==> config.mk <==
export PLATFORM = asap7
export DESIGN_NAME = extensor_imediato_fifo
export DESIGN_NICKNAME = d
export VERILOG_FILES = /design/src/rtl/extensor_pkg.sv /design/src/rtl/extensor_imediato_fifo_fila_saida.sv /design/src/rtl/extensor_imediato_fifo.sv
export SDC_FILE = /design/constraint.sdc
export NUM_CORES = 1
export LEC_CHECK = 0
export BUFFER_PORTS_ARGS = -buffer_cell BUFx2_ASAP7_75t_R
export CORE_MARGIN = 1
export CORE_UTILIZATION = 50
export CORNER = BC
export CTS_BUF_LIST = BUFx8_ASAP7_75t_R
export CTS_CLUSTER_DIAMETER = 20
export CTS_CLUSTER_SIZE = 20
export DETAILED_ROUTE_END_ITERATION = 7
export MAX_ROUTING_LAYER = M5
export PLACE_DENSITY = 0.75
export SLEW_MARGIN = 30
export SYNTH_ARGS = -nofsm -noshare
export SYNTH_HDL_FRONTEND = slang
export SYNTH_SLANG_ARGS = --single-unit
==> constraint.sdc <==
# times in ps, capacitances in fF
create_clock -name clock -period 140 [get_ports clock]
set_clock_uncertainty 5 [all_clocks]
set_input_delay 28 -clock clock [delete_from_list [all_inputs] [get_ports clock]]
set_output_delay 28 -clock clock [all_outputs]
set_load 2 [all_outputs]
==> src/rtl/extensor_pkg.sv <==
// Shared constants for the immediate-extension unit.
//   - modo encodings seen on the decoder interface
//   - states of the prefix sequencer (used only when EXTENSOR_PREFIXO_EN is defined)
package extensor_pkg;

    localparam logic [1:0] MODO_SINAL   = 2'b00;
    localparam logic [1:0] MODO_ZERO    = 2'b01;
    localparam logic [1:0] MODO_PREFIXO = 2'b10;
    localparam logic [1:0] MODO_RES     = 2'b11;

    typedef enum logic {
        OCIOSO  = 1'b0,
        PREFIXO = 1'b1
    } estado_t;

endpackage

==> src/rtl/extensor_imediato_fifo_fila_saida.sv <==
// fila_saida: PROF x LARG output queue with wrap-around pointers.
// The queue head is kept in its own register so the output is registered
// and simply holds its last value once the queue drains.
// Ports:
//   clock, reset_n   rising-edge clock, asynchronous active-low reset
//   push, dado       write request and data (ignored when full)
//   pop              read request (ignored when empty)
//   cabeca           registered queue head
//   valido           queue non-empty
//   pronta           registered "not full", forced low during reset
module fila_saida #(
    parameter int LARG = 8,
    parameter int PROF = 2
) (
    input  logic            clock,
    input  logic            reset_n,
    input  logic            push,
    input  logic [LARG-1:0] dado,
    input  logic            pop,
    output logic [LARG-1:0] cabeca,
    output logic            valido,
    output logic            pronta
);

    localparam int PTR_W = (PROF > 1) ? $clog2(PROF) : 1;
    localparam int CNT_W = $clog2(PROF + 1);
    localparam logic [CNT_W-1:0] CHEIO = CNT_W'(PROF);
    localparam logic [CNT_W-1:0] VAZIO = {CNT_W{1'b0}};

    logic [LARG-1:0]  mem_r [PROF];
    logic [PTR_W-1:0] wr_r, rd_r, wr_prox_s, rd_prox_s;
    logic [CNT_W-1:0] cont_r, cont_prox_s;
    logic [LARG-1:0]  cabeca_r, cabeca_prox_s;
    logic             pronta_r;
    logic             push_ok_s, pop_ok_s;

    // Pointer increment that wraps modulo PROF (PROF is a power of two).
    function automatic logic [PTR_W-1:0] inc_ptr(input logic [PTR_W-1:0] p);
        if (PROF == 1) begin
            return {PTR_W{1'b0}};
        end else begin
            return p + PTR_W'(1);
        end
    endfunction

    // Next-state for count, pointers and the head register.
    always_comb begin
        push_ok_s     = push & (cont_r != CHEIO);
        pop_ok_s      = pop & (cont_r != VAZIO);
        wr_prox_s     = push_ok_s ? inc_ptr(wr_r) : wr_r;
        rd_prox_s     = pop_ok_s ? inc_ptr(rd_r) : rd_r;
        cabeca_prox_s = cabeca_r;
        case ({push_ok_s, pop_ok_s})
            2'b10:   cont_prox_s = cont_r + CNT_W'(1);
            2'b01:   cont_prox_s = cont_r - CNT_W'(1);
            default: cont_prox_s = cont_r;
        endcase
        // The head register mirrors mem_r[rd_r] whenever the queue is non-empty.
        if (cont_r == VAZIO) begin
            if (push_ok_s) begin
                cabeca_prox_s = dado;
            end else begin
                cabeca_prox_s = cabeca_r;
            end
        end else if (pop_ok_s) begin
            if (cont_r > CNT_W'(1)) begin
                cabeca_prox_s = mem_r[inc_ptr(rd_r)];
            end else if (push_ok_s) begin
                cabeca_prox_s = dado;
            end else begin
                cabeca_prox_s = cabeca_r;
            end
        end else begin
            cabeca_prox_s = cabeca_r;
        end
    end

    // Queue storage, pointers, count and registered status.
    always_ff @(posedge clock or negedge reset_n) begin
        if (!reset_n) begin
            for (int i = 0; i < PROF; i++) begin
                mem_r[i] <= {LARG{1'b0}};
            end
            wr_r     <= {PTR_W{1'b0}};
            rd_r     <= {PTR_W{1'b0}};
            cont_r   <= VAZIO;
            cabeca_r <= {LARG{1'b0}};
            pronta_r <= 1'b0;
        end else begin
            if (push_ok_s) begin
                mem_r[wr_r] <= dado;
            end
            wr_r     <= wr_prox_s;
            rd_r     <= rd_prox_s;
            cont_r   <= cont_prox_s;
            cabeca_r <= cabeca_prox_s;
            pronta_r <= (cont_prox_s != CHEIO);
        end
    end

    assign cabeca = cabeca_r;
    assign valido = (cont_r != VAZIO);
    assign pronta = pronta_r;

endmodule

==> src/rtl/extensor_imediato_fifo.sv <==
// extensor_imediato_fifo: extends an IN_W-bit immediate to OUT_W bits (sign or
// zero) and queues results in a DEPTH-entry output queue (fila_saida).
// Optional feature macro: EXTENSOR_PREFIXO_EN -- enables the prefix mode where a
// modo=10 beat stores a high half and the following beat supplies the low half.
// Without it, modo=10 behaves as sign extension and prefixo_pendente is 0.
// Ports:
//   clock, reset_n                       clock, asynchronous active-low reset
//   entrada, modo, entrada_valida        immediate beat in
//   entrada_pronta                       registered "queue not full"
//   resultado, resultado_valido          queue head out
//   resultado_pronto                     consumer takes the head
//   prefixo_pendente                     prefix held, waiting for low half
module extensor_imediato_fifo
    import extensor_pkg::*;
#(
    parameter int IN_W  = 5,
    parameter int OUT_W = 8,
    parameter int DEPTH = 2
) (
    input  logic             clock,
    input  logic             reset_n,
    input  logic [IN_W-1:0]  entrada,
    input  logic [1:0]       modo,
    input  logic             entrada_valida,
    output logic             entrada_pronta,
    output logic [OUT_W-1:0] resultado,
    output logic             resultado_valido,
    input  logic             resultado_pronto,
    output logic             prefixo_pendente
);

    logic             aceita_s;
    logic             pop_s;
    logic             push_s;
    logic             sinal_s;
    logic [OUT_W-1:0] ext_simples_s;
    logic [OUT_W-1:0] dado_s;
    logic             pronta_s;
    logic             valido_s;

    assign aceita_s = entrada_valida & pronta_s;
    assign pop_s    = valido_s & resultado_pronto;

    // Single-beat extension; only zero mode clears the fill bits (11 acts as 00).
    always_comb begin
        if (modo != MODO_ZERO) begin
            sinal_s = entrada[IN_W-1];
        end else begin
            sinal_s = 1'b0;
        end
        ext_simples_s = {{(OUT_W-IN_W){sinal_s}}, entrada};
    end

`ifdef EXTENSOR_PREFIXO_EN
    estado_t          estado_r, estado_prox_s;
    logic [IN_W-1:0]  prefixo_r, prefixo_prox_s;
    logic [OUT_W-1:0] ext_prefixo_s;

    // Two-beat value: {prefix, low half} extended to max(2*IN_W, OUT_W), low OUT_W kept.
    if (OUT_W <= 2 * IN_W) begin : g_pref_trunc
        assign ext_prefixo_s = OUT_W'({prefixo_r, entrada});
    end else begin : g_pref_ext
        logic sinal_pref_s;
        assign sinal_pref_s  = (modo != MODO_ZERO) ? prefixo_r[IN_W-1] : 1'b0;
        assign ext_prefixo_s = {{(OUT_W-2*IN_W){sinal_pref_s}}, prefixo_r, entrada};
    end

    // Prefix sequencer next-state and queue push decision.
    always_comb begin
        estado_prox_s  = estado_r;
        prefixo_prox_s = prefixo_r;
        push_s         = 1'b0;
        dado_s         = ext_simples_s;
        if (aceita_s) begin
            case (modo)
                MODO_PREFIXO: begin
                    estado_prox_s  = PREFIXO;
                    prefixo_prox_s = entrada;
                end
                default: begin
                    push_s        = 1'b1;
                    estado_prox_s = OCIOSO;
                    if (estado_r == PREFIXO) begin
                        dado_s = ext_prefixo_s;
                    end else begin
                        dado_s = ext_simples_s;
                    end
                end
            endcase
        end else begin
            estado_prox_s = estado_r;
        end
    end

    // Prefix sequencer state and prefix register.
    always_ff @(posedge clock or negedge reset_n) begin
        if (!reset_n) begin
            estado_r  <= OCIOSO;
            prefixo_r <= {IN_W{1'b0}};
        end else begin
            estado_r  <= estado_prox_s;
            prefixo_r <= prefixo_prox_s;
        end
    end

    assign prefixo_pendente = (estado_r == PREFIXO);
`else
    assign push_s           = aceita_s;
    assign dado_s           = ext_simples_s;
    assign prefixo_pendente = 1'b0;
`endif

    fila_saida #(
        .LARG (OUT_W),
        .PROF (DEPTH)
    ) u_fila (
        .clock   (clock),
        .reset_n (reset_n),
        .push    (push_s),
        .dado    (dado_s),
        .pop     (pop_s),
        .cabeca  (resultado),
        .valido  (valido_s),
        .pronta  (pronta_s)
    );

    assign resultado_valido = valido_s;
    assign entrada_pronta   = pronta_s;

endmodule

==> results of run 1 <==
-- final timing paths --
| path | from | slack [ps] | end |
|---|---|---|---|
| min in group asynchronous | reset_n | 10 | u_fila.mem_r[0] |
| setup reg to reg | u_fila.pronta | -18 | u_fila.cabeca[4] |
| hold / removal | entrada[1] | 6 | u_fila.cabeca[1] |
| max in group asynchronous | reset_n | 106 | u_fila.cont_r[1] |
| hold reg to reg | u_fila.mem_r[6] | 34 | u_fila.mem_r[6] |
| setup / recovery | u_fila.pronta | -18 | u_fila.cabeca[4] |
-- metal layers --
metal	wire length [um]	share of wire	global-route usage	vias up
M7	0	0	-	-
M6	0	0	-	0
M5	10	0.027	0.0213	0
M4	31	0.084	0.0209	14
M3	191	0.52	0.153	88
M2	133	0.36	0.156	737
M1	-	-	-	552
-- through the flow --
stage	setup WS [ps]	util
global placement	-12.3	0.648
finish	-17.9	0.695
detailed placement	-15.6	0.648
floorplan	-27.4	-
CTS	-16.5	0.690
global route	-20.4	0.695
-- worst reg2reg max path, stage by stage, from the launching register on --
cell and delay [ps]:
DFFASRHQNx1 53, BUFx3 22, OA21x2 26, NOR2x2 19
OA21x2 20
-- synthesized netlist by cell type (2+ instances only) --
cell type / number
BUFx6f: 3
INVx1: 23
AOI21x1: 12
XNOR2x2: 2
DFFASRHQNx1: 23
OAI21x1: 2
OA22x2: 2
AND3x1: 14
AO21x2: 6
NAND2x1: 9
OA21x2: 10
AO21x1: 5
OA211x2: 8
BUFx2: 4
OR3x1: 3
AND2x2: 4
-- repair_timing --
action                     in CTS  in global routing
hold endpoints to repair        7                  0
setup buffers                   4                  1
setup endpoints to repair      27                 27
gates resized for setup        17                  2
pin swaps                       6                  4
hold buffers                    1                  0
-- area by class of cell --
cell class | count | area [sq um]
multi-input cells | 80 | 8.51
repair buffers | 44 | 4.08
flip-flops and latches | 23 | 8.72
clock buffers | 3 | 0.525
clock inverters | 1 | 0.0437
inverters | 24 | 1.18
tie cells | 24 | 1.05
well taps | 44 | 1.28
fillers | 174 | 11.2
-- power by group --
group	total [W]	internal [W]	leakage [nW]	switching [W]
registers	0.000517	0.000434	2.69	0.0000832
clock network	0.000177	0.0000991	0.473	0.0000778
logic	0.000984	0.000537	10.5	0.000447
-- kinds of logic (layout without fill, tap and decap cells) --
group                     count (synthesis)  count (layout)
and+or+nand+nor                          33              33
other                                     2              24
xor gates and xnor gates                  2               2
DFF                                      23              23
buffers and inverters                    33              72
AOI/OAI and AO/OA                        45              45
-- registers in the layout, indices dropped and copies added (netlist names) --
register,cells
u_fila.pronta,1
u_fila.wr_r,1
u_fila.cont_r,2
u_fila.cabeca,6
u_fila.mem_r,12
u_fila.rd_r,1
==> impl_metrics.ini, run 1 <==
[power_and_ir_drop]
irDropWorstVdd_v = 0.0176
p_per_area_nw_per_um2 = 66100
power.total_w = 0.00168
p_leak_nw = 13.7

[detailed_routing]
vias = 1391
ant_nets = 0
drt-wirelength-per-cell_um = 1.51
avgViaCountPerCell = 5.72
drtIter0Drc = 21
post-route-drc-count = 0
drt-total-wl_um = 367
first_pass_iters = 4

[setup_path]
crit_path_cell_trace = BUFx3 -> OA21x2 -> NOR2x2 -> OA21x2
crit_path_start_kind = flip-flop
ff2ff_path_depth = 4
worst-path-stages = 4
crit_fanout = 7
cp_slowest_cell = DFFASRHQNx1
cp_top_family = flip-flops
path_common_cell = OA21x2
crit_buf_inv = 1
crit_path_end_kind = flip-flop
criticalPathCategory = flip-flop to flip-flop
worstPathRequired_ps = 156
cpPeakStageDelay_ps = 53
cp.arrival_ps = 174

[place]
dpl_cell_area_sq_um = 23.7
gp_congestion = 0.542
dp_hpwl_um = 282
io_buffers = 20
place_inst = 233

[clocking]
cts.clk_slew.worst_paths_ps = 12
clk_latency_ps = 35
root_buffer = BUFx8
numCtsBuffers = 3
cts_sinks = 23
htree_num_levels = 1
tritoncts = done
clk_path_buf_depth = 2

[synthesis]
yosysTopAreaCell = DFFASRHQNx1
ys.warnings.count = 1
yosysTopAreaCellShare = 0.453
synth_cells = 138
synth_compound_area_frac = 0.256
syn_area_per_cell_sq_um = 0.139
synth.distinct_cells = 24
ys_ff_latch = 23
synth_top_cells_by_area = DFFASRHQNx1, AOI21x1, AND3x1, OA21x2, INVx1
yosysSeqAreaShare = 0.453
synth-async-reset-ratio = 1.00
synth_area_sq_um = 19.2
synth_xor_area_frac = 0.0167
synthSimpleGateAreaFrac = 0.155
synthAdderAreaFrac = 0
synth_comb_area_leader = compound AO/OA/AOI/OAI gates
synth_flop_cell = DFFASRHQNx1

[floorplan]
num_rows = 22
pin_count = 22
dieHeight_um = 8.20
core-area_sq_um = 36.6
dieArea_sq_um = 67.3
dieWidth_um = 8.20
start_util = 0.526

[global_route]
globalRouteTotalUtil = 0.0940
overflow = 0
grt_pass1_vias = 1313
grt_max_degree = 24
grt_pass1_wl_um = 615

[sta]
slew_violations = 0
fmax_mhz = 6330
layout_setup_ws_ps = -17.9
finalSetupViolCount = 24
worstMarginPinSlew_ps = 73.2
relSlewSlack = 0.771
tns_ps = -329
fin_crit_sh = 1.13
rsz0062_at_grt = true
finalCriticalPeriod_ps = 158
hold_viol_final = 0
fin_hold_ws_ps = 5.67

[min_path]
min_path_cells = 3
min_path_type = input pin to flip-flop

[cells_and_area]
diodes = 0
area_growth_syn_to_layout_pct = 32.0
final_area_sq_um = 25.4
final_cell_mix = DFFASRHQNx1, TIEHIx1, INVx1
finalNetCount = 211
drive_gt1_frac = 0.427
fin_cells = 243

[outcome]
violations = setup timing
status = finished with violations

[job]
drv_cap = 0
Note: power is estimated with default switching activity, not from simulation.
==> run 2: changes to the inputs <==
SETUP_SLACK_MARGIN = 5.0   (was unset)
==> run 2 against run 1 <==
  * The flow still finishes with violations (setup timing)
  * Count of clock-buffer cells in the layout is the same
  * Total power grew 8.1%
  * Sequential share of layout area shrank 1.6 points
  * Utilization grew 3.4 points
  * Global-route usage grew 0.94 points
  * Design area grew 4.9%
  * Critical path type is now flip-flop to primary output
  * Critical endpoint is now resultado_valido
  * Largest power group unchanged
==> impl_metrics.ini, run 2 (same netlist as run 1, synthesis figures left out) <==
[floorplan]
dieWidth_um = 8.20
pin_count = 22
core-area_sq_um = 36.6
start_util = 0.526
dieArea_sq_um = 67.3
num_rows = 22
dieHeight_um = 8.20

[setup_path]
rr_endpoint = u_fila.mem_r[4]
crit_path_end_kind = primary output
crit_path_start_kind = flip-flop
rrSetupSlack_ps = -24
crit_fanout = 2
critPathLaunch = u_fila.cont_r[0]
ff2ff_path_depth = 5
criticalPathCategory = flip-flop to primary output
worstPathRequired_ps = 107
cp.arrival_ps = 133
r2r_start = u_fila.pronta

[global_route]
grt_pass1_vias = 1435
grt_pass1_wl_um = 673
globalRouteTotalUtil = 0.103
grt_max_degree = 24
overflow = 0

[place]
dpl_cell_area_sq_um = 24.1
place_ws_ps = -12.1
dp_hpwl_um = 285
gp_congestion = 0.537
io_buffers = 20

[detailed_routing]
ant_nets = 0
drt-wirelength-per-cell_um = 1.59
wl_m3_um = 205
drtIter0Drc = 15
post-route-drc-count = 0
wl_m4_um = 44
first_pass_iters = 4
drt-total-wl_um = 399
avgViaCountPerCell = 5.99
wl_m2_um = 137
vias = 1503

[clocking]
cts_sinks = 23
numCtsBuffers = 3
htree_num_levels = 1
tritoncts = done
clk_path_buf_depth = 2
cts.clk_slew.worst_paths_ps = 12
clk_latency_ps = 35
root_buffer = BUFx8

[cells_and_area]
final_area_sq_um = 26.6
regArea_sq_um = 8.72
drive_gt1_frac = 0.454
final_cell_mix = BUFx3, DFFASRHQNx1, TIEHIx1
finalNetCount = 219
largest_reg_flops = 12
layout_commonest_cell = BUFx3
diodes = 0
area_growth_syn_to_layout_pct = 38.4
fin_util = 0.728
largest_register = u_fila.mem_r
multi_input_area_sq_um = 8.57
fill_cells = 181

[power_and_ir_drop]
pwr-share-clk = 0.097
p_int_w = 0.00117
seqPwrFrac = 0.288
p_per_area_nw_per_um2 = 68100
comb_power_share = 0.615
irDropWorstVdd_v = 0.0209
power.total_w = 0.00181
p_leak_nw = 15.0
swShare = 0.357
power.switching_w = 0.000647

[min_path]
min_path_type = input pin to flip-flop
min_path_cells = 3
min_from = entrada[2]
whs_endpoint = u_fila.cabeca[2]

[sta]
hold_viol_final = 0
worstMarginPinSlew_ps = 74.1
slew_violations = 0
layout_setup_ws_ps = -26.3
finalCriticalPeriod_ps = 166
fin_hold_ws_ps = 6.06
fin_crit_sh = 1.19
fmax_mhz = 6010
finalSetupViolCount = 25
relSlewSlack = 0.768
rsz0062_at_grt = true

[job]
drv_cap = 0

[outcome]
status = finished with violations
violations = setup timing
## run 2: layout make-up
cell class | instances | area share
Timing Repair Buffer | 52 | 0.198
Sequential cell | 23 | 0.327
Multi-Input combinational cell | 80 | 0.322
Tie cell | 24 | 0.0394
Inverter | 24 | 0.0443
Clock inverter | 1 | 0.00164
Clock buffer | 3 | 0.0197
Tap cell | 44 | 0.0482
## run 2: metal layers
layer | share of wire | GRT usage
M7 | 0 | -
M6 | 0 | -
M5 | 0.028 | 0.0277
M4 | 0.11 | 0.0184
M3 | 0.51 | 0.168
M2 | 0.34 | 0.172
## run 2: timing repair
action	4_1_cts	5_1_grt
setup buffers	7	2
hold buffers	1	0
endpoints found under the setup margin	29	33
hold endpoints to repair	16	0
gates resized for setup	21	9
gates cloned	1	0
pin swaps	14	4
## run 2: per-stage QoR
step	setup TNS, ps	std cells
2_1_floorplan	-348	160
3_3_place_gp	-204	236
3_5_place_dp	-219	236
4_1_cts	-419	249
5_1_grt	-571	251
6_report	-488	251
## run 2: worst max-delay path by stage
stage	to	slack (ps)	cells after the start
finish	resultado_valido	-26	4
global route	resultado_valido	-29	4
CTS	resultado_valido	-27	4
detailed placement	u_fila.mem_r[4]	-12	5
global placement	u_fila.mem_r[11]	-11	5
floorplan	u_fila.mem_r[1]	-27	5
## run 2: worst max-delay path: stages (launching register included)
cell and delay [ps]:
DFFASRHQNx1 44, BUFx3 19, NAND2x2 10, BUFx6f 13, BUFx6f 11
## run 2: power groups by stage
stage	Combinational [W]	Sequential [W]	Clock (W)
finish	0.00112	0.000522	0.000177
global route	0.00116	0.000529	0.000186
CTS	0.00106	0.000521	0.000177
detailed placement	0.000916	0.000528	0
global placement	0.000904	0.000524	0
floorplan	0.000727	0.000509	0
==> run 3: changes to the inputs <==
==> constraint.sdc (replaced) <==
# times in ps, capacitances in fF
create_clock -name clock -period 140 [get_ports clock]
set_clock_uncertainty 5 [all_clocks]
set_input_delay 42 -clock clock [delete_from_list [all_inputs] [get_ports clock]]
set_output_delay 42 -clock clock [all_outputs]
set_load 2 [all_outputs]
==> run 3 against run 2 <==
  * Global-route usage shrank 1.3 points
  * Register-to-register slack gained 2 ps
  * The run still ends with setup timing unresolved
  * Non-clock buffer count shrank 8
  * Count of clock-buffer cells in the layout is the same
==> impl_metrics.ini, run 3 (same netlist as run 1, synthesis figures left out) <==
[detailed_routing]
ant_nets = 0
wl_m2_um = 129
vias = 1438
post-route-drc-count = 0
first_pass_iters = 2
drt-wirelength-per-cell_um = 1.51
drtIter0Drc = 29
wl_m4_um = 36
avgViaCountPerCell = 5.92
wl_m3_um = 186
drt-total-wl_um = 366

[cells_and_area]
fin_util = 0.695
area_growth_syn_to_layout_pct = 32.1
multi_input_area_sq_um = 8.51
diodes = 0
regArea_sq_um = 8.72
largest_reg_flops = 12
layout_commonest_cell = BUFx3
drive_gt1_frac = 0.432
final_area_sq_um = 25.4
fin_cells = 243
fill_cells = 186
final_cell_mix = BUFx3, DFFASRHQNx1, TIEHIx1
finalNetCount = 211
largest_register = u_fila.mem_r

[setup_path]
criticalPathCategory = flip-flop to primary output
crit_fanout = 2
crit_path_end_kind = primary output
cp_slowest_cell = DFFASRHQNx1
crit_buf_inv = 2
cpPeakStageDelay_ps = 44
r2r_start = u_fila.pronta
cp_top_family = flip-flops
crit_path_start_kind = flip-flop
rrSetupSlack_ps = -22
cp.arrival_ps = 119
crit_path_cell_trace = BUFx3 -> NAND2x2 -> BUFx3
path_common_cell = BUFx3
ff2ff_path_depth = 7
rr_endpoint = u_fila.cabeca[2]
worstPathRequired_ps = 93

[clocking]
cts_sinks = 23
root_buffer = BUFx8
tritoncts = done
clk_latency_ps = 35
clk_path_buf_depth = 2
numCtsBuffers = 3
cts.clk_slew.worst_paths_ps = 13
htree_num_levels = 1

[floorplan]
dieHeight_um = 8.20
core-area_sq_um = 36.6
num_rows = 22
dieArea_sq_um = 67.3
pin_count = 22
start_util = 0.526
dieWidth_um = 8.20

[place]
place_ws_ps = -16.3
place_inst = 232
dp_hpwl_um = 288
io_buffers = 20
dpl_cell_area_sq_um = 23.7
gp_congestion = 0.557

[job]
drv_cap = 0

[global_route]
overflow = 0
globalRouteTotalUtil = 0.0908
grt_pass1_wl_um = 603
grt_pass1_vias = 1357
grt_max_degree = 24

[sta]
worstMarginPinSlew_ps = 73.7
rsz0062_at_grt = true
slew_violations = 0
fin_hold_ws_ps = 12.3
fmax_mhz = 6010
finalSetupViolCount = 32
fin_crit_sh = 1.19
finalCriticalPeriod_ps = 166
layout_setup_ws_ps = -26.3
relSlewSlack = 0.770
hold_viol_final = 0

[outcome]
violations = setup timing
status = finished with violations

[power_and_ir_drop]
pwr-share-clk = 0.103
p_int_w = 0.00108
power.switching_w = 0.000615
p_per_area_nw_per_um2 = 66600
comb_power_share = 0.592
p_leak_nw = 13.7
seqPwrFrac = 0.305
irDropWorstVdd_v = 0.0188
swShare = 0.363

[min_path]
min_path_type = input pin to asynchronous set/reset pin
-- run 3: repair_timing --
| item | 4_1_cts | 5_1_grt |
|---|---|---|
| pin swaps | 7 | 0 |
| setup endpoints to repair | 32 | 33 |
| hold buffers | 0 | 0 |
| resized for setup | 18 | 3 |
| setup buffers | 6 | 1 |
-- run 3: metrics by stage --
| step | power [W] | setup TNS (ps) |
|---|---|---|
| 2_1_floorplan | 0.00124 | -348 |
| 3_3_place_gp | 0.00140 | -245 |
| 3_5_place_dp | 0.00141 | -260 |
| 4_1_cts | 0.00168 | -486 |
| 5_1_grt | 0.00175 | -577 |
| 6_report | 0.00169 | -500 |
-- run 3: power groups by stage --
| stage | clock [W] | sequential (W) | combinational [W] |
|---|---|---|---|
| after global placement | 0 | 0.000520 | 0.000877 |
| after detailed placement | 0 | 0.000521 | 0.000887 |
| final | 0.000175 | 0.000516 | 0.00100 |
| after global routing | 0.000185 | 0.000524 | 0.00104 |
| after floorplan | 0 | 0.000509 | 0.000727 |
| after CTS | 0.000177 | 0.000516 | 0.000983 |
-- run 3: worst reg2reg max path, stage by stage (launching register included) --
cell and delay (ps):
DFFASRHQNx1 52, INVx5 9, BUFx6f 12, BUFx3 14, AND3x1 22, BUFx6f 16
AOI21x1 9, AOI21x1 10
-- run 3: worst max-delay path by stage --
stage	start	endpoint	cells past startpoint
2_1_floorplan	u_fila.pronta	u_fila.mem_r[1]	5
3_3_place_gp	u_fila.pronta	u_fila.cabeca[4]	4
3_5_place_dp	u_fila.pronta	u_fila.cabeca[4]	4
4_1_cts	u_fila.cont_r[0]	resultado_valido	3
5_1_grt	u_fila.cont_r[0]	resultado_valido	3
6_report	u_fila.cont_r[0]	resultado_valido	3
-- run 3: area by class of cell --
| cell class | instances | area share |
|---|---|---|
| clock buffer | 3 | 0.0206 |
| clock inverter | 1 | 0.00172 |
| inverter | 24 | 0.0464 |
| multi-input combinational | 80 | 0.335 |
| sequential | 23 | 0.343 |
| tap | 44 | 0.0505 |
| tie | 24 | 0.0413 |
| timing repair buffer | 44 | 0.162 |
-- run 3: per-layer routing --
layer | share of wire | up-vias | GRT usage
M1 | - | 552 | -
M2 | 0.35 | 795 | 0.154
M3 | 0.51 | 79 | 0.145
M4 | 0.098 | 12 | 0.0190
M5 | 0.036 | 0 | 0.0213
M6 | 0 | 0 | -
M7 | 0 | - | -
